==> src/rtl/sn_count_if.sv <==
// Stochastic-number counter bus: length write, start, stream bits, result handshake.
// The master side drives the control and stream inputs and consumes the result.
interface sn_count_if;
  logic [31:0] DATA_IN;
  logic        LEN_WE;
  logic        START;
  logic        SN_IN_P;
  logic        SN_IN_N;
  logic        SN_EN;
  logic        BUSY;
  logic        RES_VALID;
  logic        RES_READY;
  logic [31:0] RES_OUT;

  modport master (
    output DATA_IN, LEN_WE, START,
    output SN_IN_P, SN_IN_N, RES_READY,
    input  SN_EN, BUSY, RES_VALID, RES_OUT
  );

  modport slave (
    input  DATA_IN, LEN_WE, START,
    input  SN_IN_P, SN_IN_N, RES_READY,
    output SN_EN, BUSY, RES_VALID, RES_OUT
  );
endinterface

==> src/rtl/sn_count.sv <==
// Counts a stochastic bit stream of programmable length (unipolar or bipolar)
// and hands the total to a consumer over a valid/ready handshake.
module sn_count #(
  parameter bit MODE = 1'b0
) (
  input  logic     CLK,
  input  logic     RST,
  sn_count_if.slave bus
);

  typedef enum logic [1:0] {
    IDLE,
    RUN,
    DRAIN,
    DONE
  } state_t;

  state_t      state;
  state_t      state_nx;
  logic [30:0] len_q;
  logic [30:0] rem_q;
  logic [31:0] acc_q;
  logic [31:0] res_q;
  logic [31:0] delta;
  logic        en_d;
  logic        start_ok;
  logic        unused_ok;

  assign unused_ok = bus.DATA_IN[31];

  // len_q is the pre-write value, so a same-cycle LEN_WE cannot affect START
  assign start_ok = bus.START && (len_q != 31'd0);

  always_comb begin
    state_nx = state;
    unique case (state)
      IDLE:  if (start_ok) state_nx = RUN;
      RUN:   if (rem_q == 31'd1) state_nx = DRAIN;
      DRAIN: state_nx = DONE;
      DONE:  if (bus.RES_READY) state_nx = IDLE;
      default: state_nx = IDLE;
    endcase
  end

  always_comb begin
    delta = 32'd0;
    if (MODE == 1'b0) begin
      delta = {31'd0, bus.SN_IN_P};
    end else if (bus.SN_IN_P && !bus.SN_IN_N) begin
      delta = 32'd1;
    end else if (!bus.SN_IN_P && bus.SN_IN_N) begin
      delta = 32'hFFFF_FFFF;
    end
  end

  always_ff @(posedge CLK) begin
    if (RST) begin
      state <= IDLE;
      len_q <= 31'd0;
      rem_q <= 31'd0;
      acc_q <= 32'd0;
      res_q <= 32'd0;
      en_d  <= 1'b0;
    end else begin
      state <= state_nx;
      en_d  <= (state == RUN);
      if (bus.LEN_WE) len_q <= bus.DATA_IN[30:0];
      if (state == IDLE && start_ok) begin
        rem_q <= len_q;
        acc_q <= 32'd0;
      end else begin
        if (state == RUN) rem_q <= rem_q - 31'd1;
        if (en_d) acc_q <= acc_q + delta;
      end
      // the final sample arrives in DRAIN, so fold it in while latching
      if (state == DRAIN) res_q <= acc_q + delta;
    end
  end

  assign bus.SN_EN     = (state == RUN);
  assign bus.BUSY      = (state != IDLE);
  assign bus.RES_VALID = (state == DONE);
  assign bus.RES_OUT   = res_q;

endmodule

==> src/flat_wrapper.sv <==
// flat-port wrapper written by rule: the top's interface ports become plain ports
module sn_count_flat 
#(
  parameter bit MODE = 1'b0
)
  (CLK, RST, bus_DATA_IN, bus_LEN_WE, bus_START, bus_SN_IN_P, bus_SN_IN_N, bus_RES_READY, bus_SN_EN, bus_BUSY, bus_RES_VALID, bus_RES_OUT);
  sn_count_if bus_i ();
  input  logic CLK;
  input  logic RST;
  input wire logic [$bits(bus_i.DATA_IN)-1:0] bus_DATA_IN;
  input wire logic [$bits(bus_i.LEN_WE)-1:0] bus_LEN_WE;
  input wire logic [$bits(bus_i.START)-1:0] bus_START;
  input wire logic [$bits(bus_i.SN_IN_P)-1:0] bus_SN_IN_P;
  input wire logic [$bits(bus_i.SN_IN_N)-1:0] bus_SN_IN_N;
  input wire logic [$bits(bus_i.RES_READY)-1:0] bus_RES_READY;
  output wire logic [$bits(bus_i.SN_EN)-1:0] bus_SN_EN;
  output wire logic [$bits(bus_i.BUSY)-1:0] bus_BUSY;
  output wire logic [$bits(bus_i.RES_VALID)-1:0] bus_RES_VALID;
  output wire logic [$bits(bus_i.RES_OUT)-1:0] bus_RES_OUT;
  assign bus_i.DATA_IN = bus_DATA_IN;
  assign bus_i.LEN_WE = bus_LEN_WE;
  assign bus_i.START = bus_START;
  assign bus_i.SN_IN_P = bus_SN_IN_P;
  assign bus_i.SN_IN_N = bus_SN_IN_N;
  assign bus_i.RES_READY = bus_RES_READY;
  assign bus_SN_EN = bus_i.SN_EN;
  assign bus_BUSY = bus_i.BUSY;
  assign bus_RES_VALID = bus_i.RES_VALID;
  assign bus_RES_OUT = bus_i.RES_OUT;
  sn_count #(.MODE(MODE)) u_core (.CLK(CLK), .RST(RST), .bus(bus_i));
endmodule
==> config.mk <==
export PLATFORM = asap7
export DESIGN_NAME = sn_count_flat
export DESIGN_NICKNAME = d
export VERILOG_FILES = /design/src/rtl/sn_count_if.sv /design/src/rtl/sn_count.sv /design/src/flat_wrapper.sv
export SDC_FILE = /design/constraint.sdc
export NUM_CORES = 1
export LEC_CHECK = 0
export BUFFER_PORTS_ARGS = -buffer_cell BUFx4_ASAP7_75t_R
export CAP_MARGIN = 20
export CORE_MARGIN = 1
export CORE_UTILIZATION = 40
export CORNER = TC
export CTS_CLUSTER_DIAMETER = 25
export DETAILED_ROUTE_END_ITERATION = 8
export PLACE_DENSITY_LB_ADDON = 0.1
export SETUP_SLACK_MARGIN = 30.0
export SLEW_MARGIN = 20
export SYNTH_ARGS = -nofsm -noshare
export SYNTH_HDL_FRONTEND = slang
export SYNTH_SLANG_ARGS = --single-unit
==> constraint.sdc <==
# times in ps, capacitances in fF
create_clock -name CLK -period 310 [get_ports CLK]
set_input_delay 15.5 -clock CLK [delete_from_list [all_inputs] [get_ports CLK]]
set_output_delay 15.5 -clock CLK [all_outputs]
set_load 1 [all_outputs]
==> impl_summary.txt <==
----------------------------------------------------
[Outcome]
  Outcome ... complete, but fails checks
  Failing checks ... negative setup slack

[Worst hold path]
  Hold Path End ... u_core.len_q[2]
  Instance count along the most critical hold path ... 4
  Startpoint of the most critical hold path ... bus_DATA_IN[2]
  Worst Hold Class ... in2reg

[Pwr]
  Relative contribution of the clock network to total power ... 0.446
  Leakage Power ... 141 nW
  Internal cell power ... 1.05 mW
  Switching power of the nets ... 0.343 mW
  Maximum ir drop on the vdd rail ... 0.00387 V
  Switching power as a share of total power ... 0.246
  Sequential share of power ... 0.386
  Share of power burned in combinational logic ... 0.168
  Total power divided by cell area ... 10,700 nW/um^2

[Placement]
  Cell total after placement ... 1,001
  Number of buffer cells added on primary ports ... 71
  Gpl congestion ... 0.564
  Post-detail-place hpwl ... 1.55 mm

[Clocking]
  Clock latency reported for the late side of the worst-skew pair ... 84 ps
  Clock tree sinks ... 129
  Number of levels the H-tree was split into ... 4
  Clock transition at path regs ... 16 ps
  Library cell used as clock root buffer ... BUFx4
  Maximum buffer depth of the clock tree ... 2
  Number of clock buffers inserted by TritonCTS ... 17
  Clock tree from TritonCTS ... built

[Finish]
  Fraction of final layout cells sized beyond drive strength 1 ... 0.477
  Number of antenna diodes ... 0
  Utilization after layout ... 0.545
  Area used by sequential logic in the layout ... 37.6 um^2
  Final layout net count ... 1,055
  Area growth from synthesis to final layout ... 33.7%
  Most frequent standard cell in the layout excluding fill and tap cells ... DFFHQNx1
  Area of the multi-input gates ... 53.8 um^2
  Highest-count cells in the layout ignoring fill and taps ... DFFHQNx1, BUFx3, BUFx2, BUFx4, INVx1
  Fillers ... 1,237
  Cell Count, Final, Fillers Out ... 1,142

[Timing]
  Worst Slack Setup Final ... -11.0 ps
  Headroom to the max-slew limit ... 0.630
  Final Max Tran Viols ... 0
  Time the worst path needs with I/O delays and setup ... 321 ps
  Slew at the pin with the worst max-slew slack ... 118 ps
  Endpoints failing setup ... 14
  RSZ-0062 raised after global routing ... true
  Setup Skew ... 5.58 ps
  Upper clock frequency limit ... 3120 MHz
  Fin crit share ... 1.04
  Hold violation count in the final report ... 0

[Synth]
  Post-Synthesis Mean Instance Area ... 0.127 um^2
  Post-Syn Instances ... 768
  Sequential element share of the synthesized area ... 0.386
  Share of the synthesized area in the top cell type ... 0.386
  Yosys warnings ... 1
  Area contributors post-synth ... DFFHQNx1, OA211x2, NAND2x1
  #FFs+latches synth ... 129
  Net Count, Synth ... 807
  Count of cell types in the netlist ... 30
  Cell taking the most area after synthesis ... DFFHQNx1
  Mapped cell area ... 97.5 um^2

[Drt]
  Wire length per cell after detailed routing ... 1.96 um
  DRT antenna net count ... 0
  Number of remaining DRC errors ... 0
  Count of vias placed by the detailed router ... 7,731
  WL final ... 2.24 mm
  DRT iter0 DRCs ... 109
  Iteration count of the initial detailed-routing pass ... 4
  Avg Vias per Cell ... 6.77

[Global route]
  Largest net degree at the start of global routing ... 41
  Vias in the first global route ... 7,557
  Global-route M3 utilization ... 0.202
  Global router's overall resource usage ... 0.0896
  Grt ovf ... 0
  Most utilized layer in the global route result ... M3
  Wire length of the first global-routing pass ... 3.57 mm
  M2 track utilization from global routing ... 0.186
  Grt M4 use ... 0.0202

[Critical path]
  Critical path, cell by cell ... OR2x6 > OR4x1 > BUFx6f > OR4x2 > OR5x1 > XOR2x2 > AND2x2
  Standard cell with the maximum stage delay on the critical path ... DFFHQNx1
  Worst Reg2Reg Path Length in Cells ... 7
  End of the worst register-to-register path ... u_core.acc_q[18]
  Kind of capture point of the worst setup path ... flip-flop
  Reg2Reg Launch Point ... u_core.acc_q[0]
  Worst endpoint data arrival time ... 391 ps
  Worst Path Class, Setup ... reg2reg
  Kind of start point of the critical path ... flip-flop
  Slack of the worst reg-to-reg path ... -11 ps
  Biggest fanout along the worst timing path ... 5
  Maximum single-stage delay on the critical path ... 56 ps
  Data required time of the critical path ... 380 ps

[Die]
  Total Die Area ... 310 um^2
  Core footprint ... 239 um^2
  Initial standard-cell utilization of the core ... 0.407
  Height of the die ... 17.6 um
  Row cnt ... 57
  I/O pin cnt ... 74
  Die boundary width ... 17.6 um

[Job]
  Max-Cap Viols ... 0

----------------------------------------------------
-- power by group through the flow --
stage / logic, mW / clock network [mW] / registers [mW]
2_1_floorplan: 0.154 / 0 / 0.556
3_3_place_gp: 0.202 / 0 / 0.554
3_5_place_dp: 0.203 / 0 / 0.555
4_1_cts: 0.231 / 0.627 / 0.539
5_1_grt: 0.245 / 0.643 / 0.539
6_report: 0.235 / 0.622 / 0.539
-- repair_timing --
action                                  in CTS  in global routing
setup buffers                               26                  7
pin swaps                                   59                 42
endpoints found under the setup margin      75                 84
hold buffers                                67                  6
cloned                                       4                  0
endpoints found under the hold margin       43                  6
gates resized for setup                     34                  9
-- synth_stat cells (all sizes together) --
cell type	count
OA211	47
OR3	57
DFFHQN	129
OA22	1
AND5	6
AO32	7
OR5	7
AOI21	28
AND2	44
XOR2	27
OA21	26
OR2	11
AO21	42
NAND2	59
INV	71
BUF	51
XNOR2	8
AND3	53
OAI21	21
OAI22	1
NOR2	13
OR4	30
AO221	4
AND4	20
AOI22	1
AO22	4
-- sequential cells by signal, indices dropped and copies added, names as in the netlist --
register / flops
u_core.acc_q: 32
u_core.bus.RES_OUT: 32
u_core.en_d: 1
u_core.len_q: 31
u_core.rem_q: 31
u_core.state: 2
-- cell families (layout without fill, tap and decap cells) --
family,after synthesis,in the layout,share of synthesized area
xor+xnor,35,35,0.0577
buf+inv,122,381,0.0711
simple gates,300,301,0.281
flops,129,129,0.386
compound gates,182,182,0.204
-- layer usage --
metal	vias up	wire, um
M1	3196	-
M7	-	0
M3	242	1210
M4	47	110
M6	0	0
M2	4246	865
M5	0	47
-- worst max-delay path, delay by kind of cell, from the launching register on --
family                 cells  cell delay, ps
XOR/XNOR                   1              35
buffers and inverters      1              24
flip-flops                 1              56
AND/OR/NAND/NOR            5             192
-- cell type report --
| type | instances | share of cell area |
|---|---|---|
| Inverter | 71 | 0.0242 |
| Clock buffer | 24 | 0.0440 |
| Sequential cell | 129 | 0.289 |
| Clock inverter | 7 | 0.00459 |
| Tap cell | 114 | 0.0255 |
| Timing Repair Buffer | 279 | 0.200 |
| Multi-Input combinational cell | 518 | 0.413 |
-- stage by stage --
step / total power, mW / setup slack (ps) / TNS, ps / instance area [um^2] / hold WS (ps)
after floorplan: 0.710 / -20.1 / -62.4 / 98.4 / 27.0
after global placement: 0.756 / -7.30 / -19.0 / 114 / 54.9
after detailed placement: 0.758 / -8.34 / -23.3 / 114 / 55.3
after CTS: 1.40 / -9.86 / -46.1 / 129 / 0.992
after global routing: 1.43 / -16.1 / -184 / 130 / 0.0976
final: 1.40 / -11.0 / -76.3 / 130 / 3.93
-- how the worst max path moves through the flow --
stage	from	to	slack, ps	cells past startpoint
after floorplan	u_core.acc_q[14]	u_core.acc_q[29]	-20	6
after global placement	u_core.acc_q[0]	u_core.acc_q[17]	-7	7
after detailed placement	u_core.acc_q[0]	u_core.acc_q[17]	-8	7
after CTS	u_core.acc_q[0]	u_core.acc_q[18]	-10	7
after global routing	u_core.acc_q[0]	u_core.acc_q[18]	-16	7
final	u_core.acc_q[0]	u_core.acc_q[18]	-11	7
(Power assumes the default switching activity.)
